File: config.mk
export PLATFORM = ihp-sg13g2
export DESIGN_NAME = multi_channel_delay_injector
export DESIGN_NICKNAME = d
export VERILOG_FILES = /design/src/rtl/delay_injector_pkg.sv /design/src/rtl/delay_channel.sv /design/src/rtl/multi_channel_delay_injector.sv
export SDC_FILE = /design/constraint.sdc
export NUM_CORES = 1
export LEC_CHECK = 0
export BUFFER_PORTS_ARGS = -buffer_cell sg13g2_buf_2
export CORE_MARGIN = 20
export CORE_UTILIZATION = 40
export CTS_BUF_LIST = sg13g2_buf_8
export DETAILED_ROUTE_END_ITERATION = 10
export GPL_ROUTABILITY_DRIVEN = 0
export PLACE_DENSITY = 0.66
export SYNTH_ARGS = -nofsm -noshare
export SYNTH_HDL_FRONTEND = slang
export SYNTH_HIERARCHICAL = 1
export SYNTH_SLANG_ARGS = --single-unit
export TNS_END_PERCENT = 5
File: constraint.sdc
create_clock -name clk -period 2.06 [get_ports clk]
set_input_delay 0.412 -clock clk [delete_from_list [all_inputs] [get_ports clk]]
set_output_delay 0.412 -clock clk [all_outputs]
set_load 0.03 [all_outputs]
File: src/rtl/delay_injector_pkg.sv
// Shared types and constants for the multi-channel delay injector.
// LFSR constants are consumed only when DELAY_JITTER_EN is defined.
package delay_injector_pkg;

  typedef enum logic [1:0] {
    IDLE,
    COUNTING,
    HOLD,
    CHECK_REPEAT
  } chan_state_t;

  localparam logic [15:0] LFSR_SEED = 16'hACE1;
  // Right-shifting Fibonacci form of taps 16,14,13,11 -> bits 0,2,3,5
  localparam logic [15:0] LFSR_TAPS = 16'h002D;

  function automatic int clamp_delay(input int value, input int max);
    return (value > max) ? max : value;
  endfunction

endpackage

File: src/rtl/delay_channel.sv
// One delay channel: accept, count down, hold until done, then
// optionally accept a back-to-back request.
module delay_channel
  import delay_injector_pkg::*;
#(
  parameter int DATA_WIDTH  = 32,
  parameter int MAX_DELAY   = 16,
  parameter int JITTER_BITS = 2,
  parameter int CW          = $clog2(MAX_DELAY + 1)
) (
  input  logic                   clk,
  input  logic                   rst_n,
  input  logic                   req_in,
  input  logic [DATA_WIDTH-1:0]  data_in,
  input  logic [CW-1:0]          delay_cfg,
  input  logic [JITTER_BITS-1:0] jitter,
  input  logic                   ack_in,
  input  logic                   done_in,
  output logic                   req_out,
  output logic [DATA_WIDTH-1:0]  data_out,
  output logic                   busy
);

  chan_state_t   state;
  logic [CW-1:0] cnt;
  logic [CW:0]   sum;
  logic [CW-1:0] load;

  // One extra bit so cfg + jitter clamps instead of wrapping
  assign sum  = {1'b0, delay_cfg} + (CW+1)'(jitter);
  assign load = CW'(clamp_delay(int'(sum), MAX_DELAY));

  always_ff @(posedge clk) begin
    if (!rst_n) begin
      state    <= IDLE;
      cnt      <= '0;
      req_out  <= 1'b0;
      data_out <= '0;
      busy     <= 1'b0;
    end else begin
      case (state)
        IDLE, CHECK_REPEAT: begin
          req_out <= 1'b0;
          if (req_in) begin
            state    <= COUNTING;
            cnt      <= load;
            data_out <= data_in;
            busy     <= 1'b1;
          end else begin
            state <= IDLE;
            busy  <= 1'b0;
          end
        end
        COUNTING: begin
          if (cnt == '0) begin
            req_out <= 1'b1;
            state   <= HOLD;
          end else begin
            cnt <= cnt - 1'b1;
          end
        end
        HOLD: begin
          if (ack_in || done_in)
            req_out <= 1'b0;
          if (done_in)
            state <= CHECK_REPEAT;
        end
        default: begin
          state   <= IDLE;
          req_out <= 1'b0;
          busy    <= 1'b0;
        end
      endcase
    end
  end

endmodule

File: src/rtl/multi_channel_delay_injector.sv
// Programmable per-channel latency injector for slow-memory emulation.
// Define DELAY_JITTER_EN to add LFSR jitter to each accepted delay.
module multi_channel_delay_injector
  import delay_injector_pkg::*;
#(
  parameter int NUM_CHANNELS = 4,
  parameter int DATA_WIDTH   = 32,
  parameter int MAX_DELAY    = 16,
  parameter int JITTER_BITS  = 2,
  localparam int CW          = $clog2(MAX_DELAY + 1)
) (
  input  logic                             clk,
  input  logic                             rst_n,
  input  logic [NUM_CHANNELS-1:0]          req_in,
  input  logic [NUM_CHANNELS*DATA_WIDTH-1:0] data_in,
  input  logic [NUM_CHANNELS*CW-1:0]       delay_cfg,
  input  logic [NUM_CHANNELS-1:0]          ack_in,
  input  logic [NUM_CHANNELS-1:0]          done_in,
  output logic [NUM_CHANNELS-1:0]          req_out,
  output logic [NUM_CHANNELS*DATA_WIDTH-1:0] data_out,
  output logic [NUM_CHANNELS-1:0]          busy
);

`ifdef DELAY_JITTER_EN
  logic [15:0] lfsr;

  always_ff @(posedge clk) begin
    if (!rst_n)
      lfsr <= LFSR_SEED;
    else
      lfsr <= {^(lfsr & LFSR_TAPS), lfsr[15:1]};
  end
`endif

  for (genvar i = 0; i < NUM_CHANNELS; i++) begin : g_ch
    logic [JITTER_BITS-1:0] jit;

`ifdef DELAY_JITTER_EN
    for (genvar b = 0; b < JITTER_BITS; b++) begin : g_jb
      assign jit[b] = lfsr[(i*JITTER_BITS + b) % 16];
    end
`else
    assign jit = '0;
`endif

    delay_channel #(
      .DATA_WIDTH  (DATA_WIDTH),
      .MAX_DELAY   (MAX_DELAY),
      .JITTER_BITS (JITTER_BITS),
      .CW          (CW)
    ) u_ch (
      .clk       (clk),
      .rst_n     (rst_n),
      .req_in    (req_in[i]),
      .data_in   (data_in[i*DATA_WIDTH +: DATA_WIDTH]),
      .delay_cfg (delay_cfg[i*CW +: CW]),
      .jitter    (jit),
      .ack_in    (ack_in[i]),
      .done_in   (done_in[i]),
      .req_out   (req_out[i]),
      .data_out  (data_out[i*DATA_WIDTH +: DATA_WIDTH]),
      .busy      (busy[i])
    );
  end

endmodule

==> flow_summary.toml, run 1 <==
[status]
status = "finished with violations"
violations = "max-fanout violations"

[route]
routed_wl_mm = 34.3
routedWlPerCell_um = 23.5
drtIter0Drc = 319
drc_errors = 0
first_pass_iters = 4
vias = 7347
postRouteAntennaNets = 0
vias_per_cell = 5.03

[sta]
slew_headroom_pct = 87.3
hold_viol = 0
setup_viol = 0
skew_ns = 0.00618
drv_fanout = 1
min_period_ns = 1.37
worstMarginPinSlew_ns = 0.319
fin_hold_ws_ns = 0.278
fmax_mhz = 733
slew_viol_final = 0
grt_setup_unrepaired = "false"
finalSetupTns_ns = 0
fin_crit_sh_pct = 66.3

[power]
power_density_nw_per_um2 = 505
p_leak_nw = 1060
irDropWorstVdd_uv = 23600

[synthesis]
netlist_area_sq_um = 14500
synth.distinct_cells = 29
ys.flop_type = "dfrbpq_1"
syn_area_per_cell_sq_um = 16.1
synth_warnings = 7
synthCells = 897
ys_ff_latch = 164
yosysSeqAreaShare_pct = 55.5

[critical_path]
crit_slowest_cell = "dfrbpq_1"
cp_common_cell = "buf_1"
worstSetupEndpointType = "flip-flop"
path_cells = "nand2b_1 > nand3_1 > buf_1 > buf_1 > buf_1 > nand2_1 > a21oi_1"
cp_slowest_stage_delay_ns = 0.23
ff2ff_path_depth = 7
crit_fanout = 8
crit_path_start_kind = "flip-flop"
cp.arrival_ns = 1.53
critPathKind = "flip-flop to flip-flop"
critPathRequiredTime_ns = 2.23

[clock_network]
worstSkewPairLatency_ns = 0.30
clock-sinks = 164
hold_buffers = 0
postCtsSetupRepairBufs = 0
clkTransAtPathRegs_ns = 0.03
cts_tree = "done"
post_cts_resized = 0
cts-buffers-inserted = 49
ctsHtreeMaxLevel = 5
cts_root_buf = "buf_8"
cts_buffer_depth = 3

[global_routing]
track_usage_pct = 8.35
metal3_usage_pct = 13.5
grt_pass1_wl_mm = 51.0
antenna_found_initial = 0
grt_start_max_net_pins = 17
grt_overflow_total = 0
globalRoute.busiestLayer = "Metal2"
metal4_usage_pct = 0.224
grt_util_metal2_pct = 20.4
first_global_vias = 7647

[final_layout]
regArea_sq_um = 8030
syn_to_final_growth_pct = 36.6
fin_nets = 1620
final_layout_size_suffix_gt1_share_pct = 25.1
design_area_sq_um = 19800
n_antenna_cell = 0
final_util_pct = 56.2
multi_input_area_sq_um = 5810
nFillCells = 2017

[die]
tapCellCount = 0
start_util_pct = 41.1
ioPinCount = 298
rows = 49
fp.dieH_um = 230
core_area_sq_um = 35200
die_w_um = 230
fp.dieArea_sq_um = 53000

[hold_path]
hp-class = "input port to flip-flop"
min_path_cells = 3

[placement]
post-dp-hpwl_mm = 28.1
numPortBuffers = 297
dpl-instance-area_sq_um = 18600

[job]
cap_violations = 0
## flip-flops by register name, summed over array words and instances, names as in the netlist
| register | cells |
|---|---|
| g_ch.u_ch/data_out | 128 |
| g_ch.u_ch/req_out | 4 |
| g_ch.u_ch/busy | 4 |
| g_ch.u_ch/state | 8 |
| g_ch.u_ch/cnt | 20 |
## worst max-delay path, delay by kind of cell, from the launching register on
kind | cells | cell delay (ns)
and+or+nand+nor | 3 | 0.39
buffers and inverters | 3 | 0.52
DFF | 1 | 0.23
AOI/OAI and AO/OA | 1 | 0.09
## synthesized netlist by cell type (8+ instances only)
library cell,count,area [sq um]
buf_1,16,116
nand3_1,24,218
nand2b_1,12,109
or2_1,8,72.6
inv_1,24,131
nor2_1,20,145
dfrbpq_1,164,8030
xnor2_1,12,174
xor2_1,8,116
nand2_1,276,2000
and3_1,24,305
a21oi_1,156,1420
o21ai_1,44,399
buf_2,20,181
and2_1,8,72.6
a22oi_1,8,86.8
buf_4,12,174
nor3_1,16,145
nor3_2,8,131
## layout make-up
cell class / count / share of cell area, %
Clock buffer: 49 / 5.84
Clock inverter: 4 / 0.110
Inverter: 24 / 0.660
Multi-Input combinational cell: 656 / 29.4
Sequential cell: 164 / 40.6
Tie cell: 200 / 7.34
Timing Repair Buffer: 363 / 16.1
## power breakdown
part           switching [mW]  total (mW)  internal [mW]
registers               0.202        5.19           4.99
logic                    1.32        2.09          0.771
clock network           0.964        2.71           1.75
## cells in the final DEF (no fill, tap or decap)
| cell | synthesis | final |
|---|---|---|
| a21oi_1 | 156 | 156 |
| a21oi_2 | 4 | 4 |
| a22oi_1 | 8 | 8 |
| and2_1 | 8 | 8 |
| and3_1 | 24 | 24 |
| and4_1 | 4 | 4 |
| buf_1 | 16 | 62 |
| buf_2 | 20 | 301 |
| buf_8 | 0 | 49 |
| dfrbpq_1 | 164 | 164 |
| inv_1 | 24 | 28 |
| mux2_1 | 4 | 4 |
| nand2_1 | 276 | 276 |
| nand2b_1 | 12 | 12 |
| nand3_1 | 24 | 24 |
| nand3b_1 | 4 | 4 |
| nand4_1 | 4 | 4 |
| nor2_1 | 20 | 20 |
| nor2b_1 | 4 | 4 |
| nor2b_2 | 4 | 4 |
| nor3_1 | 16 | 16 |
| nor3_2 | 8 | 8 |
| nor4_1 | 4 | 4 |
| o21ai_1 | 44 | 44 |
| or2_1 | 8 | 8 |
| tiehi | 4 | 164 |
| tielo | 1 | 36 |
| xnor2_1 | 12 | 12 |
| xor2_1 | 8 | 8 |
## worst paths after layout
check | start | to | slack (ns)
max | g_ch[1].u_ch/state[1] | g_ch[1].u_ch/data_out[19] | 0.69
min reg2reg | g_ch[1].u_ch/data_out[15] | g_ch[1].u_ch/data_out[15] | 0.29
min | data_in[118] | g_ch[3].u_ch/data_out[22] | 0.28
max reg2reg | g_ch[1].u_ch/state[1] | g_ch[1].u_ch/data_out[19] | 0.69
## cell families (layout without fill, tap and decap cells)
logic type / after synthesis / after routing / synth area share [%]
simple gates: 420 / 420 / 24.1
mux: 4 / 4 / 0.501
compound gates: 212 / 212 / 13.5
xor+xnor: 20 / 20 / 2.01
buf+inv: 72 / 440 / 4.16
other cells: 5 / 200 / 0.251
flops: 164 / 164 / 55.5
## per-stage QoR
step           cells  power, mW  setup WS (ns)
2_1_floorplan   1092       6.63           1.04
3_3_place_gp    1407       7.30          0.670
3_5_place_dp    1407       7.32          0.629
4_1_cts         1460       10.1          0.669
5_1_grt         1460       10.4          0.519
6_report        1460       9.99          0.695
## layer usage
| metal | up-vias | wire length [um] |
|---|---|---|
| Metal3 | 73 | 15300 |
| Metal2 | 3230 | 18300 |
| Metal5 | - | 0 |
| Metal1 | 4044 | - |
| Metal4 | 0 | 776 |
(Power assumes the default switching activity.)
==> run 2: changes to the inputs <==
--- a/config.mk
+++ b/config.mk
@@ -5,13 +5,14 @@
 export SDC_FILE = /design/constraint.sdc
 export NUM_CORES = 1
 export LEC_CHECK = 0
+export ABC_AREA = 1
 export BUFFER_PORTS_ARGS = -buffer_cell sg13g2_buf_2
 export CORE_MARGIN = 20
 export CORE_UTILIZATION = 40
 export CTS_BUF_LIST = sg13g2_buf_8
 export DETAILED_ROUTE_END_ITERATION = 10
 export GPL_ROUTABILITY_DRIVEN = 0
-export PLACE_DENSITY = 0.66
+export PLACE_DENSITY = 0.69
 export SYNTH_ARGS = -nofsm -noshare
 export SYNTH_HDL_FRONTEND = slang
 export SYNTH_HIERARCHICAL = 1
==> constraint.sdc (replaced) <==
create_clock -name clk -period 1.2 [get_ports clk]
set_input_delay 0.24 -clock clk [delete_from_list [all_inputs] [get_ports clk]]
set_output_delay 0.24 -clock clk [all_outputs]
set_load 0.03 [all_outputs]
==> flow_summary.toml, run 2 <==
[status]
status = "finished with violations"
violations = "max-fanout violations"

[route]
drtIter0Drc = 400
vias = 7189
drc_errors = 0
routed_wl_mm = 33.2
postRouteAntennaNets = 0
routedWlPerCell_um = 22.3
first_pass_iters = 4
vias_per_cell = 4.83

[final_layout]
design_area_sq_um = 19800
largest_reg_flops = 128
nFillCells = 2016
fin_nets = 1647
layout_commonest_cell = "buf_2"
layout_common_cells = "buf_2, a21oi_1, inv_1"
n_antenna_cell = 0
reg_top3 = "g_ch.u_ch/data_out: 128 flops, g_ch.u_ch/cnt: 20 flops, g_ch.u_ch/state: 8 flops"
final_layout_size_suffix_gt1_share_pct = 28.0
top_register = "g_ch.u_ch/data_out"
syn_to_final_growth_pct = 37.1
final_util_pct = 56.5

[sta]
finalSetupTns_ns = 0
worstMarginPinSlew_ns = 0.180
fmax_mhz = 938
min_period_ns = 1.07
slew_viol_final = 0
fin_crit_sh_pct = 88.8
skew_ns = 0.00552
slew_headroom_pct = 92.8
grt_setup_unrepaired = "false"
setup_viol = 0
setup_slack_ns = 0.134
hold_viol = 0
drv_fanout = 1

[die]
start_util_pct = 41.2
fp.dieH_um = 230
ioPinCount = 298
tapCellCount = 0
fp.dieArea_sq_um = 53000
die_w_um = 230
core_area_sq_um = 35100
rows = 49

[synthesis]
synth.most_common_cell = "a21oi_1"
synth_common_cells = "a21oi_1, inv_1, o21ai_1"
synthTopCellsByArea = "dfrbpq_1, a21oi_1, o21ai_1"
synth_warnings = 7
netlist_area_sq_um = 14500
ys_ff_latch = 164
synth_top_area_share_pct = 55.5
synthCells = 913
yosysSeqAreaShare_pct = 55.5
synth.distinct_cells = 23
yosysTopAreaCell = "dfrbpq_1"
syn_area_per_cell_sq_um = 15.8
ys.flop_type = "dfrbpq_1"

[placement]
dpl-instance-area_sq_um = 18600
post-dp-hpwl_mm = 27.4
place_ws_ns = 0.115
numPortBuffers = 297

[global_routing]
antenna_found_initial = 0
first_global_vias = 7534
grt_pass1_wl_mm = 49.4
grt_start_max_net_pins = 17
grt_overflow_total = 0
track_usage_pct = 8.12

[power]
p_clk_share_pct = 27.0
power_density_nw_per_um2 = 868
power_switching_mw = 4.28
p_int_mw = 12.9
total_power_mw = 17.2
power_frac_seq_pct = 52.0
irDropWorstVdd_uv = 14800
p_sw_share_pct = 24.9
p_comb_share_pct = 21.0
p_leak_nw = 1060

[job]
cap_violations = 0

[clock_network]
cts_buffer_depth = 3
clkTransAtPathRegs_ns = 0.03
cts_root_buf = "buf_8"
ctsHtreeMaxLevel = 5
worstSkewPairLatency_ns = 0.30
cts_tree = "done"
cts-buffers-inserted = 49
clock-sinks = 164

[critical_path]
worst-path-buf-inv = 4
worstSetupEndpointType = "flip-flop"
cp_slowest_stage_delay_ns = 0.17
critPathTopFamily = "buffers and inverters"
critPathKind = "flip-flop to flip-flop"
rr_endpoint = "g_ch[0].u_ch/data_out[31]"
cp.arrival_ns = 1.24
cp-startpoint = "g_ch[0].u_ch/state[0]"
cp_common_cell = "buf_1"
path_cells = "inv_1 > nor2_2 > nor2_2 > nand2_2 > buf_1 > buf_1 > buf_1 > o21ai_1 > a21oi_1"
ff2ff_path_depth = 9
crit_fanout = 8
crit_slowest_cell = "dfrbpq_1"
regToRegSetupSlack_ns = 0.13
crit_path_start_kind = "flip-flop"
critPathRequiredTime_ns = 1.38
r2r-start = "g_ch[0].u_ch/state[0]"

[hold_path]
min_to = "g_ch[1].u_ch/state[0]"
hold_start = "done_in[1]"
min_path_cells = 3
hp-class = "input port to flip-flop"
[run 2: logic make-up (layout without fill, tap and decap cells)]
logic type	after synthesis	after routing	synth area share [%]
flip-flops	164	164	55.5
XOR/XNOR	16	16	1.61
AO/OA/AOI/OAI	352	352	22.2
buffers and inverters	228	623	11.2
other	5	184	0.251
AND/OR/NAND/NOR	148	148	9.18
[run 2: how the worst max path moves through the flow]
stage | slack (ns) | endpoint | cells past startpoint
finish | 0.13 | g_ch[0].u_ch/data_out[31] | 9
global route | 0.007 | g_ch[0].u_ch/data_out[31] | 9
CTS | 0.11 | g_ch[0].u_ch/data_out[17] | 8
detailed placement | 0.12 | g_ch[0].u_ch/data_out[17] | 8
global placement | 0.17 | g_ch[0].u_ch/data_out[12] | 9
floorplan | 0.33 | g_ch[0].u_ch/cnt[1] | 8
[run 2: timing repair]
action	4_1_cts	5_1_grt
gates resized for setup	0	1
endpoints found under the setup margin	0	8
hold buffers	0	0
setup buffers	0	4
hold endpoints to repair	0	0
[run 2: cell type report]
class	count	area, sq um	area share [%]
sequential	164	8030	40.5
multi-input combinational	516	4780	24.1
timing repair buffer	390	3500	17.7
tie	184	1340	6.73
clock buffer	49	1160	5.83
inverter	180	1010	5.09
clock inverter	4	21.8	0.110
[run 2: stage by stage]
step	hold WS, ns	cells
6_report	0.129	1487
5_1_grt	0.0829	1487
4_1_cts	0.106	1483
3_5_place_dp	0.278	1430
3_3_place_gp	0.274	1430
2_1_floorplan	0.316	1092
[run 2: power groups by stage]
stage | Sequential, mW | Combinational (mW) | Clock (mW)
global placement | 8.99 | 3.53 | 0
global route | 9.02 | 3.99 | 4.98
finish | 8.95 | 3.62 | 4.65
CTS | 8.96 | 3.61 | 4.73
floorplan | 9.59 | 1.86 | 0
detailed placement | 9.02 | 3.59 | 0
[run 2: tightest hold or removal path: cells and delay by family]
| family | cells | cell delay [ns] |
|---|---|---|
| compound gates | 1 | 0.06 |
| buf+inv | 1 | 0.06 |
| simple gates | 1 | 0.04 |
[run 2: routing by layer]
metal   global-route usage (%)  share of wire [%]  wire [um]
Metal2                    19.4                 53      17600
Metal3                    13.6                 46      15400
Metal4                  0.0416               0.85        284
Metal5                       0                  0          0
==> run 3: changes to the inputs <==
==> constraint.sdc (replaced) <==
create_clock -name clk -period 1.2 [get_ports clk]
set_input_delay 0.12 -clock clk [delete_from_list [all_inputs] [get_ports clk]]
set_output_delay 0.12 -clock clk [all_outputs]
set_load 0.03 [all_outputs]
==> flow_summary.toml, run 3 (synthesis gave the netlist of run 2 again) <==
[status]
status = "finished with violations"
violations = "max-fanout violations"

[clock_network]
clock-sinks = 164
cts_root_buf = "buf_8"
cts_tree = "done"
ctsHtreeMaxLevel = 5
clkTransAtPathRegs_ns = 0.03
worstSkewPairLatency_ns = 0.30
cts_buffer_depth = 3
cts-buffers-inserted = 49

[global_routing]
track_usage_pct = 8.28
antenna_found_initial = 0
first_global_vias = 7541
grt_start_max_net_pins = 17
grt_pass1_wl_mm = 50.3
grt_overflow_total = 0

[final_layout]
regArea_sq_um = 8030
largest_reg_flops = 128
nFillCells = 1987
layout_commonest_cell = "buf_2"
fin_nets = 1673
top_register = "g_ch.u_ch/data_out"
final_layout_size_suffix_gt1_share_pct = 27.3
n_antenna_cell = 0
reg_top3 = "g_ch.u_ch/data_out: 128 flops, g_ch.u_ch/cnt: 20 flops, g_ch.u_ch/state: 8 flops"
layout_common_cells = "buf_2, a21oi_1, inv_1"
multi_input_area_sq_um = 4780
design_area_sq_um = 20200
syn_to_final_growth_pct = 39.9

[sta]
min_period_ns = 1.08
worstMarginPinSlew_ns = 0.184
grt_setup_unrepaired = "false"
setup_slack_ns = 0.121
fin_crit_sh_pct = 89.9
fmax_mhz = 927
fin_hold_ws_ns = 0.0223
setup_viol = 0
finalSetupTns_ns = 0
drv_fanout = 1
slew_viol_final = 0
skew_ns = 0.00475
slew_headroom_pct = 92.7
hold_viol = 0

[route]
vias = 7457
routedWlPerCell_um = 22.4
vias_per_cell = 4.93
first_pass_iters = 4
drtIter0Drc = 406
postRouteAntennaNets = 0
drc_errors = 0
routed_wl_mm = 33.9

[hold_path]
min_path_cells = 3
hp-class = "input port to flip-flop"
hold_start = "data_in[9]"
min_to = "g_ch[0].u_ch/data_out[9]"

[critical_path]
r2r-start = "g_ch[3].u_ch/state[0]"
worstSetupEndpointType = "flip-flop"
path_cells = "inv_1 > nand2_1 > inv_2 > nor2_2 > nand2_2 > buf_4 > buf_1 > o21ai_1 > a21oi_1"
ff2ff_path_depth = 9
crit_slowest_cell = "dfrbpq_1"
rr_endpoint = "g_ch[3].u_ch/data_out[25]"
crit_fanout = 8
critPathKind = "flip-flop to flip-flop"
cp_slowest_stage_delay_ns = 0.18
crit_path_start_kind = "flip-flop"
regToRegSetupSlack_ns = 0.12
cp.arrival_ns = 1.26
critPathRequiredTime_ns = 1.38

[die]
fp.dieArea_sq_um = 53000
ioPinCount = 298
tapCellCount = 0
rows = 49
die_w_um = 230
fp.dieH_um = 230
start_util_pct = 41.2
core_area_sq_um = 35100

[power]
irDropWorstVdd_uv = 12400
total_power_mw = 17.3
power_density_nw_per_um2 = 853
p_leak_nw = 1040

[placement]
numPortBuffers = 297
dpl-instance-area_sq_um = 18600
post-dp-hpwl_mm = 27.4
place_ws_ns = 0.145

[job]
cap_violations = 0
## run 3: worst max path at each step
stage,start,to,cells past startpoint
floorplan,g_ch[0].u_ch/cnt[0],g_ch[0].u_ch/cnt[1],8
detailed placement,g_ch[3].u_ch/state[0],g_ch[3].u_ch/data_out[25],9
CTS,g_ch[0].u_ch/state[0],g_ch[0].u_ch/data_out[18],9
global route,g_ch[0].u_ch/state[0],g_ch[0].u_ch/data_out[19],9
finish,g_ch[3].u_ch/state[0],g_ch[3].u_ch/data_out[25],9
global placement,g_ch[2].u_ch/state[0],g_ch[2].u_ch/data_out[11],9
## run 3: through the flow
step | cells | utilization [%]
2_1_floorplan | 1092 | -
3_3_place_gp | 1430 | 52.8
3_5_place_dp | 1430 | 52.8
4_1_cts | 1506 | 57.3
5_1_grt | 1513 | 57.6
6_report | 1513 | 57.6
## run 3: critical path: cells and delay by family (launching register included)
kind            cells  cell delay (ns)
flops               1             0.18
simple gates        3             0.24
compound gates      2             0.18
buf+inv             4             0.36
## run 3: cell type report
| type | instances | area share (%) |
|---|---|---|
| sequential | 164 | 39.7 |
| multi-input combinational | 516 | 23.6 |
| timing repair buffer | 416 | 19.3 |
| tie | 184 | 6.60 |
| clock buffer | 49 | 5.71 |
| inverter | 180 | 4.99 |
| clock inverter | 4 | 0.108 |
## run 3: power by group
part / internal [mW] / switching (mW) / total [mW]
combinational: 1.34 / 2.30 / 3.64
sequential: 8.62 / 0.334 / 8.96
clock: 3.00 / 1.66 / 4.66
total: 13.0 / 4.30 / 17.3
## run 3: per-layer routing
metal | wire [um] | up-vias | part of all wire (%) | global-route usage (%)
Metal1 | - | 4089 | - | -
Metal2 | 18000 | 3298 | 53 | 20.3
Metal3 | 15500 | 70 | 46 | 13.5
Metal4 | 415 | 0 | 1.2 | 0
Metal5 | 0 | - | 0 | 0
## run 3: repair_timing
item,in CTS,in global routing
hold endpoints to repair,23,7
endpoints found under the setup margin,0,3
hold buffers,23,7
setup buffers,0,0
resized for setup,0,2
